[src/rtl/wb_pkg.sv]
// wb_pkg: shared types and default widths for the write-back arbiter.
package wb_pkg;
  localparam int XLEN_DEF = 64;
  localparam int AW_DEF = 5;
  typedef enum logic {LAST_A, LAST_M} arb_state_t;
  typedef struct packed {
    logic we;
    logic [AW_DEF-1:0] addr;
    logic [XLEN_DEF-1:0] data;
  } wr_port_t;
endpackage

[src/rtl/wb_arbiter_if.sv]
// wb_arbiter_if: ALU/load write-back requests, register-file write port and forwarding taps.
interface wb_arbiter_if import wb_pkg::*; #(
  parameter int XLEN = XLEN_DEF,
  parameter int AW = AW_DEF
);
  logic a_valid_i, a_ready_o;
  logic [AW-1:0] a_addr_i;
  logic [XLEN-1:0] a_data_i;
  logic m_valid_i, m_ready_o;
  logic [AW-1:0] m_addr_i;
  logic [XLEN-1:0] m_data_i;
  logic RegWrite_o;
  logic [AW-1:0] wAddr_o;
  logic [XLEN-1:0] wData_o;
  logic [AW-1:0] rAddr01_i, rAddr02_i;
  logic fwd01_o, fwd02_o;
  modport slave (
    input a_valid_i, a_addr_i, a_data_i, m_valid_i, m_addr_i, m_data_i, rAddr01_i, rAddr02_i,
    output a_ready_o, m_ready_o, RegWrite_o, wAddr_o, wData_o, fwd01_o, fwd02_o
  );
  modport master (
    output a_valid_i, a_addr_i, a_data_i, m_valid_i, m_addr_i, m_data_i, rAddr01_i, rAddr02_i,
    input a_ready_o, m_ready_o, RegWrite_o, wAddr_o, wData_o, fwd01_o, fwd02_o
  );
endinterface

[src/rtl/rr_arb2.sv]
// rr_arb2: two-way round-robin grant; grant[0]=A, grant[1]=M.
module rr_arb2 import wb_pkg::*; (
  input logic a_valid,
  input logic m_valid,
  input arb_state_t state,
  output logic [1:0] grant
);
  assign grant[0] = a_valid & (!m_valid | state == LAST_M);
  assign grant[1] = m_valid & (!a_valid | state == LAST_A);
endmodule

[src/rtl/wb_arbiter.sv]
// wb_arbiter: arbitrates ALU and load write-backs onto one register-file write port; WB_ARB_STATS_EN adds conflict_cnt_o.
module wb_arbiter import wb_pkg::*; #(
  parameter int XLEN = XLEN_DEF,
  parameter int AW = AW_DEF
) (
  input logic clk,
  input logic rst_n,
  wb_arbiter_if.slave bus
`ifdef WB_ARB_STATS_EN
  , output logic [15:0] conflict_cnt_o
`endif
);
  arb_state_t state;
  logic [1:0] grant;
  logic acc_a, acc_m;
  logic [AW-1:0] sel_addr;
  logic [XLEN-1:0] sel_data;
  rr_arb2 u_rr (.a_valid(bus.a_valid_i), .m_valid(bus.m_valid_i), .state(state), .grant(grant));
  // readies are gated by rst_n so nothing can be accepted while reset is held
  assign bus.a_ready_o = rst_n & grant[0];
  assign bus.m_ready_o = rst_n & grant[1];
  assign acc_a = bus.a_valid_i & bus.a_ready_o;
  assign acc_m = bus.m_valid_i & bus.m_ready_o;
  always_comb begin
    sel_addr = acc_a ? bus.a_addr_i : bus.m_addr_i;
    sel_data = acc_a ? bus.a_data_i : bus.m_data_i;
  end
  always_ff @(posedge clk or negedge rst_n) begin
    if (!rst_n) begin
      bus.RegWrite_o <= 1'b0;
      bus.wAddr_o <= '0;
      bus.wData_o <= '0;
      state <= LAST_M;
    end else begin
      bus.RegWrite_o <= (acc_a | acc_m) && sel_addr != '0;
      if (acc_a | acc_m) begin
        bus.wAddr_o <= sel_addr;
        bus.wData_o <= sel_data;
        state <= acc_a ? LAST_A : LAST_M;
      end
    end
  end
  assign bus.fwd01_o = bus.RegWrite_o && bus.wAddr_o == bus.rAddr01_i && bus.rAddr01_i != '0;
  assign bus.fwd02_o = bus.RegWrite_o && bus.wAddr_o == bus.rAddr02_i && bus.rAddr02_i != '0;
`ifdef WB_ARB_STATS_EN
  always_ff @(posedge clk or negedge rst_n) begin
    if (!rst_n) conflict_cnt_o <= '0;
    else if (bus.a_valid_i && bus.m_valid_i && conflict_cnt_o != 16'hFFFF) conflict_cnt_o <= conflict_cnt_o + 16'd1;
  end
`endif
endmodule

[src/flat_wrapper.sv]
// flat-port wrapper written by rule: the top's interface ports become plain ports
module wb_arbiter_flat import wb_pkg::*;
#(
  parameter int XLEN = XLEN_DEF,
  parameter int AW = AW_DEF
)
  (clk, rst_n, bus_a_valid_i, bus_a_addr_i, bus_a_data_i, bus_m_valid_i, bus_m_addr_i, bus_m_data_i, bus_rAddr01_i, bus_rAddr02_i, bus_a_ready_o, bus_m_ready_o, bus_RegWrite_o, bus_wAddr_o, bus_wData_o, bus_fwd01_o, bus_fwd02_o);
  wb_arbiter_if #(.XLEN(XLEN), .AW(AW)) bus_i ();
  input logic clk;
  input logic rst_n;
  input wire logic [$bits(bus_i.a_valid_i)-1:0] bus_a_valid_i;
  input wire logic [$bits(bus_i.a_addr_i)-1:0] bus_a_addr_i;
  input wire logic [$bits(bus_i.a_data_i)-1:0] bus_a_data_i;
  input wire logic [$bits(bus_i.m_valid_i)-1:0] bus_m_valid_i;
  input wire logic [$bits(bus_i.m_addr_i)-1:0] bus_m_addr_i;
  input wire logic [$bits(bus_i.m_data_i)-1:0] bus_m_data_i;
  input wire logic [$bits(bus_i.rAddr01_i)-1:0] bus_rAddr01_i;
  input wire logic [$bits(bus_i.rAddr02_i)-1:0] bus_rAddr02_i;
  output wire logic [$bits(bus_i.a_ready_o)-1:0] bus_a_ready_o;
  output wire logic [$bits(bus_i.m_ready_o)-1:0] bus_m_ready_o;
  output wire logic [$bits(bus_i.RegWrite_o)-1:0] bus_RegWrite_o;
  output wire logic [$bits(bus_i.wAddr_o)-1:0] bus_wAddr_o;
  output wire logic [$bits(bus_i.wData_o)-1:0] bus_wData_o;
  output wire logic [$bits(bus_i.fwd01_o)-1:0] bus_fwd01_o;
  output wire logic [$bits(bus_i.fwd02_o)-1:0] bus_fwd02_o;
  assign bus_i.a_valid_i = bus_a_valid_i;
  assign bus_i.a_addr_i = bus_a_addr_i;
  assign bus_i.a_data_i = bus_a_data_i;
  assign bus_i.m_valid_i = bus_m_valid_i;
  assign bus_i.m_addr_i = bus_m_addr_i;
  assign bus_i.m_data_i = bus_m_data_i;
  assign bus_i.rAddr01_i = bus_rAddr01_i;
  assign bus_i.rAddr02_i = bus_rAddr02_i;
  assign bus_a_ready_o = bus_i.a_ready_o;
  assign bus_m_ready_o = bus_i.m_ready_o;
  assign bus_RegWrite_o = bus_i.RegWrite_o;
  assign bus_wAddr_o = bus_i.wAddr_o;
  assign bus_wData_o = bus_i.wData_o;
  assign bus_fwd01_o = bus_i.fwd01_o;
  assign bus_fwd02_o = bus_i.fwd02_o;
  wb_arbiter #(.XLEN(XLEN), .AW(AW)) u_core (.clk(clk), .rst_n(rst_n), .bus(bus_i));
endmodule
[config.mk]
export PLATFORM = ihp-sg13g2
export DESIGN_NAME = wb_arbiter_flat
export DESIGN_NICKNAME = d
export VERILOG_FILES = /design/src/rtl/wb_pkg.sv /design/src/rtl/wb_arbiter_if.sv /design/src/rtl/rr_arb2.sv /design/src/rtl/wb_arbiter.sv /design/src/flat_wrapper.sv
export SDC_FILE = /design/constraint.sdc
export NUM_CORES = 1
export LEC_CHECK = 0
export BUFFER_PORTS_ARGS = -buffer_cell sg13g2_buf_2
export CAP_MARGIN = 20
export CORE_ASPECT_RATIO = 0.8
export CORE_MARGIN = 18
export CORE_UTILIZATION = 49
export CTS_CLUSTER_DIAMETER = 80
export DETAILED_ROUTE_END_ITERATION = 16
export PLACE_DENSITY_LB_ADDON = 0.08
export RECOVER_POWER = 50
export SYNTH_ARGS = -nofsm -noshare
export SYNTH_HDL_FRONTEND = slang
export SYNTH_SLANG_ARGS = --single-unit
[constraint.sdc]
create_clock -name clk -period 2.56 [get_ports clk]
set_clock_uncertainty 0.05 [all_clocks]
set_input_delay 0.768 -clock clk [delete_from_list [all_inputs] [get_ports clk]]
set_output_delay 0.768 -clock clk [all_outputs]
set_load 0.01 [all_outputs]
[After elaboration in Yosys (flattened, before gate mapping)]
Cells that the tools add are included.
Operators by class
  equal/unequal tests: 2
  muxes and demuxes: 3
  bitwise operators: 10
  reduce and logical (&&, ||, !) cells: 10
Operators by type and width (number)
  $mux 64: 1
  $reduce_bool 5->1: 3
  $eq 5x5->1: 2
  $and 1x1->1: 6
  $logic_and 1x1->1: 5
  $mux 5: 1
  $or 1x1->1: 3
  $logic_not 1->1: 2
  $mux 1: 1
  $not 1->1: 1
Storage, ports and cells
  bits in registers: 71
  input port bits: 152
  output and inout bits: 74
  word-level logic and storage cells: 29

[Longest topological paths before layout]
Gate-level depths: netlist (run 1).
  depth in word-level cells: 8
  mapped depth: 6
  mapped depth without buffers: 5

[Cells and area by module]
From an unflattened synthesis (run 1), not the netlist that was laid out.
Unflattened totals
  cells, all modules: 264
  area, all modules: 6818.5 µm²
By module, submodules not included
  wb_arbiter: times used 1, cells an instance 260, area each 6785.8 µm², sequential area each 3478.2 µm²
  rr_arb2: times used 1, cells an instance 4, area each 32.7 µm², sequential area each 0.0 µm²

[Worst setup path after synthesis (run 1)]
Ideal clock, no wire load.
  path type: input to output
  from: in bus_m_valid_i
  to: out bus_m_ready_o
  arrival: 1167 ps
  data required time: 1742 ps
  slack: 575 ps
  stages on the path: 5
  buffers on the path: 2
  cell sequence: nand2_1 > nand2b_1 > buf_8 > buf_4 > inv_1
On the way
  cells in the longest elaborated chain, start to end: 2
Ends and longest elaborated chain
  start, declared: line flat_wrapper.sv:14  | input wire logic [$bits(bus_i.m_valid_i)-1:0] bus_m_valid_i;
  $and 1x1->1: line rr_arb2.sv:9  | assign grant[1] = m_valid & (!a_valid | state == LAST_A);
  $and 1x1->1: line wb_arbiter.sv:21  | assign bus.m_ready_o = rst_n & grant[1];
  end, declared: line flat_wrapper.sv:20  | output wire logic [$bits(bus_i.m_ready_o)-1:0] bus_m_ready_o;
Every way passes these cells.

[Final worst setup path (run 1)]
  from: in rst_n
  to: out bus_m_ready_o
On the way
  cells in the longest elaborated chain, start to end: 1
Ends and longest elaborated chain
  start, declared: line flat_wrapper.sv:10  | input logic rst_n;
  $and 1x1->1: line wb_arbiter.sv:21
Every way passes these cells.

==> flow_summary_export.csv, run 1 <==
group,metric,value,unit
outcome,status,"complete, but fails checks",
outcome,violations,"fanout limit",
job,max_cap_viol_count,0,
floorplanning,io_pins,226,
power,peakVddDrop,6050,uV
floorplanning,die_y,137,um
critical_path,worstSetupStartpointType,"primary input",
floorplanning,start_util,50.7,%
drt,wirelength_metal2,8.47,mm
critical_path,path_max_fanout,7,
timing,setup_viol,0,
critical_path,crit_start,"rst_n",
drt,dr_wl_metal3,7.94,mm
synthesis,yosys_warnings,1,
drt,drcViolationCount,0,
synthesis,synth_seq_cells,71,
critical_path,r2r-end,"u_core.bus.wData_o[50]",
final_layout,syn2layout_area_growth,37.9,%
global_routing,antenna_found_initial,0,
timing,setup_tns,0,ns
drt,wire_per_inst,25.3,um
clock_network,clk_pin_slew,0.03,ns
global_routing,grt_max_degree,17,
critical_path,r2r_slack,1.04,ns
clock_network,cts.sinks,71,
worst_hold_path,hp-class,"register to register",
clock_network,cts_tree,"built",
synthesis,ys_types,22,
clock_network,cts_max_level,4,
place,dp_hpwl,14.1,mm
global_routing,overflow,0,
critical_path,r2r-start,"u_core.state",
clock_network,cts-root-buf,"buf_4",
place,port_buffers,225,
drt,initialDrtViolationCount,197,
floorplanning,rows,26,
synthesis,yosysTopAreaCell,"dfrbpq_1",
synthesis,syn_area,6290,um^2
power,p_leak,0.287,uW
worst_hold_path,min-delay-start,"u_core.bus.wData_o[43]",
synthesis,yosys.area.top_type_share,55.3,%
timing,max_freq,457,MHz
drt,dr_wl_metal4,326,um
clock_network,clockBufferDepth,2,
global_routing,grt_first_pass_wirelength,24.9,mm
timing,worst_slew_pin_slew,0.238,ns
place,dp.cells,635,
clock_network,insertion_delay,0.33,ns
critical_path,crit_arrival,1.37,ns
drt,viasPerCell,5.16,
critical_path,cp-end-kind,"primary output",
critical_path,cp.required,1.74,ns
synthesis,syn_nets,543,
synthesis,avgSynthCellArea,16.1,um^2
place,gp_congestion,0.583,
timing,period_minus_slack,2.19,ns
global_routing,grt_pass1_vias,3704,
timing,drv_fanout,1,
critical_path,ff2ff_path_depth,7,
global_routing,grt_usage,9.99,%
critical_path,crit_end,"bus_m_ready_o",
synthesis,syn_inst,391,
final_layout,diodes,0,
power,power.density,340,nW/um^2
place,dp_slack,0.395,ns
critical_path,criticalPathCategory,"primary input to primary output",
final_layout,stdcell_count,661,
floorplanning,die_area,22300,um^2
final_layout,nNetsFinal,806,
clock_network,cts_resized,0,
floorplanning,tap_cells,0,
clock_network,hold_buffers,0,
synthesis,ys_seq_area_share,55.3,%
drt,dr.pass1.iters,5,
drt,finalWirelength,16.7,mm
timing,hold_viol,0,
timing,finalWorstSetupSlack,0.370,ns
drt,final_antenna_net_count,0,
drt,via_count,3408,
timing,rsz0062_at_grt,"false",
floorplanning,coreArea,12400,um^2
floorplanning,die_w,163,um
clock_network,cts_setup_buffers,0,
clock_network,cts_buffers,17,
timing,finalCritPeriodShare,85.5,%
timing,slew-limit-headroom,90.5,%
timing,drv_slew,0,
final_layout,drive_gt1_share,27.4,%
synthesis,synth_area_leaders,"dfrbpq_1 55%, nor2_1 22%, nor3_1 9.5%",
-- synthesized netlist by cell type --
master / instances
a21o_2: 1
inv_1: 1
buf_4: 10
nor2b_1: 1
inv_4: 1
nor3_1: 66
nand2b_1: 2
buf_2: 9
o21ai_1: 1
nor4_1: 3
dfrbpq_1: 71
nand2_2: 1
xor2_1: 6
nand3b_1: 2
mux2_1: 12
and3_1: 1
xnor2_1: 2
buf_8: 2
buf_1: 1
and4_1: 2
nand2_1: 2
nor2_1: 194
-- through the flow --
step / total power (uW) / instance area, um^2 / utilization (%) / hold WS [ns]
6_report: 2950 / 8670 / 69.9 / 0.255
3_5_place_dp: 2210 / 8350 / 67.3 / 0.245
4_1_cts: 3000 / 8790 / 70.9 / 0.257
5_1_grt: 3080 / 8670 / 69.9 / 0.263
3_3_place_gp: 2200 / 8350 / 67.3 / 0.244
2_1_floorplan: 1940 / 6290 / - / 0.229
-- metal layers --
layer,global-route usage [%],up-vias,part of all wire [%]
Metal1,-,1857,-
Metal2,23.9,1501,51
Metal3,16.7,48,47
Metal4,0.0399,2,1.9
Metal5,0,-,0.066
-- final cells by class --
type	count	area, um^2
Clock buffer	17	392
Clock inverter	9	49.0
Fill cell	641	3730
Inverter	2	16.3
Multi-Input combinational cell	296	2510
Sequential cell	71	3480
Timing Repair Buffer	266	2220
-- critical path, stage by stage --
cell      delay, ns
buf_1          0.14
nand2_1        0.09
nand2b_1       0.22
inv_1          0.06
buf_2          0.09
-- report_power, final --
part | internal (uW) | switching, uW
clock | 481 | 306
combinational | 206 | 224
sequential | 1670 | 65.2
total | 2360 | 595
-- cells in the final DEF (no fill, tap or decap) --
cell / Yosys / routed
buf_2: 9 / 162
and4_1: 2 / 2
nand2b_1: 2 / 2
nand2_1: 2 / 2
nand3b_1: 2 / 2
buf_1: 1 / 104
buf_4: 10 / 1
inv_1: 1 / 10
nor2b_1: 1 / 1
buf_8: 2 / 16
xor2_1: 6 / 6
xnor2_1: 2 / 2
dfrbpq_1: 71 / 71
mux2_1: 12 / 12
inv_4: 1 / 1
nor2_1: 194 / 194
nor3_1: 66 / 66
a21o_1: 0 / 1
and3_1: 1 / 1
o21ai_1: 1 / 1
nor4_1: 3 / 3
nand2_2: 1 / 1
-- worst min-delay path by stage --
stage                                  end  slack (ns)  depth (start not counted)
floorplan                     u_core.state        0.23                          1
global placement    u_core.bus.wData_o[56]        0.24                          2
detailed placement  u_core.bus.wData_o[43]        0.25                          2
CTS                 u_core.bus.wData_o[43]        0.26                          2
global route        u_core.bus.wData_o[28]        0.26                          2
finish              u_core.bus.wData_o[43]        0.25                          2
-- registers in the layout (all words and copies together) (netlist names) --
signal / cells
u_core.state: 1
u_core.bus.RegWrite_o: 1
u_core.bus.wAddr_o: 5
u_core.bus.wData_o: 64
-- logic make-up (layout without fill, tap and decap cells) --
logic type / Yosys count / count (layout) / share of synthesized area [%]
AND/OR/NAND/NOR: 274 / 274 / 34.3
buffers and inverters: 24 / 294 / 4.73
flip-flops: 71 / 71 / 55.3
multiplexers: 12 / 12 / 3.46
XOR/XNOR: 8 / 8 / 1.85
AO/OA/AOI/OAI: 2 / 2 / 0.375
Power figures use the tool's default switching activity.
==> run 2, diff against run 1 <==
Settings changed: ABC_AREA set to 1, CORE_UTILIZATION 49 to 51.
==> run 2 against run 1 <==
Against the previous run:
- the run still ends with fanout limit unresolved
- register-to-register slack lost 0.02 ns
- maximum frequency grew 1.2%
- sequential power grew 6%
- non-clock buffer count grew 11
- setup slack gained 0.026 ns
- combinational power grew 45%
- critical path type unchanged
- largest cell class unchanged
- largest power group unchanged
==> flow_summary_export.csv, run 2 <==
group,metric,value,unit
final_layout,syn2layout_area_growth,34.2,%
global_routing,overflow,0,
power,combPwrFrac,19.1,%
final_layout,nNetsFinal,839,
timing,setup_tns,0,ns
power,switching_power,739,uW
synthesis,synth_comb_area_leader,"simple AND/OR/NAND/NOR gates",
timing,period_minus_slack,2.16,ns
synthesis,muxShareOfSynthArea,0.515,%
timing,max_freq,462,MHz
synthesis,synth-simple-area-share,41.5,%
critical_path,criticalPathCategory,"primary input to primary output",
power,pwr-share-clk,24.3,%
final_layout,regMostFlops,"u_core.bus.wData_o",
final_layout,drive_gt1_share,42.1,%
global_routing,grt_pass1_vias,4046,
critical_path,cp-end-kind,"primary output",
synthesis,ys_seq_area_share,49.3,%
place,gp_congestion,0.592,
power,p_int,2510,uW
clock_network,cts_setup_buffers,0,
drt,dr_wl_metal4,289,um
floorplanning,coreArea,13400,um^2
synthesis,yosys_warnings,1,
critical_path,path_max_fanout,6,
synthesis,avgSynthCellArea,16.9,um^2
outcome,status,"complete, but fails checks",
synthesis,syn_inst,418,
synthesis,ys_types,22,
synthesis,yosysTopAreaCell,"dfrbpq_1",
critical_path,path_delay_family,"buffers and inverters",
clock_network,cts_tree,"built",
outcome,violations,"fanout limit",
power,p_leak,0.305,uW
clock_network,cts_resized,0,
global_routing,grt_max_degree,17,
clock_network,clockBufferDepth,2,
place,dpl-instance-area,9130,um^2
timing,setup_viol,0,
timing,worst_slew_pin_slew,0.268,ns
timing,slew-limit-headroom,89.3,%
floorplanning,die_w,167,um
critical_path,worstSetupStartpointType,"primary input",
synthesis,synth_compound_area_share,1.44,%
power,power.density,343,nW/um^2
power,peakVddDrop,5610,uV
global_routing,antenna_found_initial,0,
synthesis,synth_xor_area_share,1.65,%
floorplanning,tap_cells,0,
timing,drv_slew,0,
floorplanning,start_util,52.7,%
synthesis,syn_nets,570,
floorplanning,rows,27,
critical_path,critPathSlowestCell,"a21oi_1",
clock_network,hold_buffers,0,
global_routing,grt_usage,10.7,%
power,pwr-share-seq,56.5,%
clock_network,insertion_delay,0.33,ns
timing,finalCritPeriodShare,84.5,%
drt,viasPerCell,5.29,
drt,wirelength_metal2,9.98,mm
drt,wire_per_inst,26.9,um
drt,finalWirelength,18.7,mm
final_layout,diodes,0,
place,dp_hpwl,15.8,mm
synthesis,yosys_most_used_dff,"dfrbpq_1",
timing,hold_viol,0,
power,power,3250,uW
synthesis,synth_most_common_cell,"nor2_1",
job,max_cap_viol_count,0,
place,port_buffers,225,
clock_network,clk_pin_slew,0.03,ns
floorplanning,die_area,23600,um^2
final_layout,final_common_cell,"buf_2",
drt,dr_wl_metal3,8.42,mm
final_layout,mostFrequentLayoutCells,"174 x buf_2, 103 x buf_1, 83 x nor2_1",
synthesis,synthTopCellsByCount,"82 x nor2_1, 81 x nor3_1, 71 x dfrbpq_1, 50 x nor2_2, 49 x nor3_2",
floorplanning,io_pins,226,
final_layout,reg_top3,"u_core.bus.wData_o x64, u_core.bus.wAddr_o x5",
critical_path,path_buf_inv,2,
global_routing,grt_first_pass_wirelength,28.0,mm
critical_path,max_stage_delay,0.23,ns
clock_network,cts_buffers,17,
power,swShare,22.7,%
floorplanning,die_y,141,um
drt,dr.pass1.iters,4,
worst_hold_path,hp-class,"register to register",
synthesis,synth_area_leaders,"dfrbpq_1 49%, nor3_2 11%, nor3_1 10%",
final_layout,final_cell_area,9460,um^2
synthesis,yosys.area.top_type_share,49.3,%
clock_network,cts_max_level,4,
synthesis,synth_seq_cells,71,
critical_path,crit_arrival,1.35,ns
drt,initialDrtViolationCount,185,
drt,drcViolationCount,0,
synthesis,syn_area,7050,um^2
critical_path,path_cells,"buf_1 -> nand2_1 -> a21oi_1 -> buf_2",
drt,via_count,3673,
critical_path,cp.required,1.74,ns
timing,rsz0062_at_grt,"false",
clock_network,cts-root-buf,"buf_4",
drt,final_antenna_net_count,0,
clock_network,cts.sinks,71,
timing,drv_fanout,1,
final_layout,largest_register_ffs,64,
run 2: cell types whose count changed in the layout (fill, tap and decap cells not counted), moves of 3 or more:
cell     previous run  this run
nor2b_1             1         4
mux2_1             12         2
nor2_2              0        49
inv_1              10        15
nor2_1            194        83
nor3_2              0        49
buf_2             162       174
nand3_1             0         4
nor3_1             66        81
nand2_1             2        18
o21ai_1             1         8
run 2: final timing paths:
check | start | to | slack (ns) | cells past startpoint
worst max-delay path | rst_n | bus_a_ready_o | 0.40 | 4
worst min-delay path | u_core.bus.wData_o[39] | u_core.bus.wData_o[39] | 0.26 | 2
worst max register to register | u_core.state | u_core.bus.wData_o[20] | 1.02 | 7
worst min register to register | u_core.bus.wData_o[39] | u_core.bus.wData_o[39] | 0.26 | 2
max in group asynchronous | rst_n | u_core.bus.wData_o[18] | 0.98 | 5
min in group asynchronous | rst_n | u_core.bus.wData_o[51] | 0.79 | 2
run 2: stage by stage:
stage                     setup WS (ns)  hold WS [ns]  std cells  util, %
after global routing              0.291         0.268        694     70.7
after global placement            0.512         0.246        668     68.3
after CTS                         0.509         0.258        694     71.6
final                             0.397         0.255        694     70.7
after floorplan                   0.638         0.254        418        -
after detailed placement          0.431         0.248        668     68.3
run 2: power by group through the flow:
stage | clock network [uW] | logic [uW] | registers [uW]
global placement | 0 | 648 | 1850
floorplan | 0 | 295 | 1880
global route | 844 | 688 | 1850
CTS | 800 | 664 | 1840
finish | 789 | 622 | 1840
detailed placement | 0 | 663 | 1850
run 2: worst register-to-register path, stage delays in order (launching register included):
cell and delay (ns):
dfrbpq_1 0.20, a21oi_1 0.24, nor2_1 0.10, inv_1 0.16, buf_1 0.24, buf_1 0.27
nor2_2 0.07, nor3_2 0.08
run 2: final cells by class:
type | instances | area (um^2)
Timing Repair Buffer | 277 | 2330
Sequential cell | 71 | 3480
Fill cell | 677 | 3920
Multi-Input combinational cell | 312 | 3160
Clock inverter | 9 | 49.0
Inverter | 8 | 47.2
Clock buffer | 17 | 392
run 2: logic make-up (layout without fill, tap and decap cells):
kind of cell / after synthesis / count (layout)
AND/OR/NAND/NOR: 292 / 292
flip-flops: 71 / 71
buffers and inverters: 35 / 311
AO/OA/AOI/OAI: 10 / 10
XOR/XNOR: 8 / 8
multiplexers: 2 / 2
run 2: metal layers:
| metal | vias to the layer above | share of wire [%] | track usage (%) |
|---|---|---|---|
| Metal1 | 2003 | - | - |
| Metal2 | 1629 | 53 | 26.7 |
| Metal3 | 41 | 45 | 17.4 |
| Metal4 | 0 | 1.5 | 0 |
| Metal5 | - | 0 | 0 |
==> run 3, diff against run 2 <==
Settings changed: ABC_AREA 1 to 0, CORE_UTILIZATION 51 to 46.
Clock period 2.56 ns to 2.2 ns, I/O delays scaled along.
==> run 3 against run 2 <==
Against the previous run:
- the flow still finishes with violations (fanout limit)
- hold slack about the same
- sequential power increased by 9.8%
- utilization decreased by 5.0 points
- critical path type unchanged
- largest cell class unchanged
- highest routed layer unchanged
==> flow_summary_export.csv, run 3 (synthesis gave the netlist of run 1 again) <==
group,metric,value,unit
drt,final_antenna_net_count,0,
worst_hold_path,hp-class,"register to register",
power,pwr-share-seq,58.8,%
global_routing,grt_max_degree,17,
drt,viasPerCell,5.05,
final_layout,reg_top3,"u_core.bus.wData_o x64, u_core.bus.wAddr_o x5",
floorplanning,die_y,141,um
floorplanning,io_pins,226,
clock_network,cts-root-buf,"buf_4",
final_layout,drive_gt1_share,29.2,%
power,pwr-share-clk,26.3,%
drt,via_count,3355,
job,max_cap_viol_count,0,
floorplanning,die_area,23400,um^2
outcome,status,"complete, but fails checks",
final_layout,diodes,0,
clock_network,cts_tree,"built",
power,combPwrFrac,14.9,%
critical_path,crit_arrival,1.24,ns
final_layout,syn2layout_area_growth,38.7,%
power,switching_power,682,uW
timing,hold_viol,0,
outcome,violations,"fanout limit",
clock_network,cts_buffers,17,
final_layout,largest_register_ffs,64,
final_layout,mostFrequentLayoutCells,"194 x nor2_1, 176 x buf_2, 94 x buf_1",
global_routing,grt_pass1_vias,3685,
place,gp_congestion,0.582,
floorplanning,rows,27,
drt,dr.pass1.iters,4,
timing,slew-limit-headroom,87.3,%
drt,wire_per_inst,25.2,um
power,p_leak,0.336,uW
clock_network,clk_pin_slew,0.03,ns
timing,worst_slew_pin_slew,0.319,ns
critical_path,path_max_fanout,7,
clock_network,cts.sinks,71,
clock_network,cts_max_level,4,
drt,drcViolationCount,0,
place,port_buffers,225,
power,power.density,393,nW/um^2
place,dpl-instance-area,8390,um^2
final_layout,nNetsFinal,810,
timing,drv_slew,0,
global_routing,grt_usage,9.66,%
timing,finalCritPeriodShare,88.6,%
timing,period_minus_slack,1.95,ns
drt,finalWirelength,16.8,mm
global_routing,grt_first_pass_wirelength,25.2,mm
clock_network,insertion_delay,0.33,ns
global_routing,antenna_found_initial,0,
floorplanning,start_util,47.4,%
floorplanning,coreArea,13300,um^2
critical_path,cp-end-kind,"primary output",
final_layout,regMostFlops,"u_core.bus.wData_o",
timing,max_freq,513,MHz
critical_path,worstSetupStartpointType,"primary input",
critical_path,criticalPathCategory,"primary input to primary output",
timing,rsz0062_at_grt,"false",
drt,initialDrtViolationCount,141,
power,p_int,2750,uW
critical_path,cp.required,1.49,ns
timing,setup_tns,0,ns
floorplanning,tap_cells,0,
final_layout,final_common_cell,"nor2_1",
power,swShare,19.9,%
floorplanning,die_w,167,um
critical_path,r2r_slack,0.84,ns
final_layout,final_cell_area,8730,um^2
clock_network,hold_buffers,0,
global_routing,overflow,0,
timing,setup_viol,0,
place,dp_hpwl,14.4,mm
clock_network,cts_setup_buffers,0,
power,peakVddDrop,5310,uV
clock_network,clockBufferDepth,2,
clock_network,cts_resized,0,
timing,drv_fanout,1,
final_layout,utilization,65.7,%
run 3: path summary, 6_finish.rpt:
| check | from | to | cells past startpoint |
|---|---|---|---|
| worst max-delay path | rst_n | bus_a_ready_o | 5 |
| worst min-delay path | u_core.bus.wData_o[0] | u_core.bus.wData_o[0] | 2 |
| worst max register to register | u_core.state | u_core.bus.wData_o[9] | 8 |
| worst min register to register | u_core.bus.wData_o[0] | u_core.bus.wData_o[0] | 2 |
| max in group asynchronous | rst_n | u_core.bus.wData_o[12] | 5 |
| min in group asynchronous | rst_n | u_core.bus.wData_o[30] | 2 |
run 3: layout make-up:
cell class	count	area, um^2
clock buffer	17	392
clock inverter	9	49.0
fill	719	4550
inverter	2	16.3
multi-input combinational	296	2510
sequential	71	3480
timing repair buffer	270	2280
run 3: metal layers:
layer   wire, um  up-vias  track usage, %  share of wire [%]
Metal3      7810       30            16.3                 47
Metal5         0        -               0                  0
Metal1         -     1864               -                  -
Metal4       241        0           0.258                1.4
Metal2      8730     1461            22.9                 52
run 3: through the flow:
stage	hold WS, ns	power, uW	setup WS (ns)	instances
CTS	0.258	3490	0.298	665
global route	0.269	3570	0.182	665
global placement	0.244	2570	0.296	639
floorplan	0.229	2250	0.431	391
finish	0.255	3430	0.251	665
detailed placement	0.249	2580	0.281	639
run 3: critical path: stages:
cell and delay, ns:
buf_1 0.10, nand2_1 0.10, a21o_1 0.21, inv_4 0.08
buf_2 0.10
run 3: power by group through the flow:
stage               registers [uW]  logic [uW]  clock network, uW
finish                        2020         511                903
global route                  2030         568                972
CTS                           2020         550                918
detailed placement            2030         550                  0
global placement              2030         543                  0
floorplan                     2060         193                  0
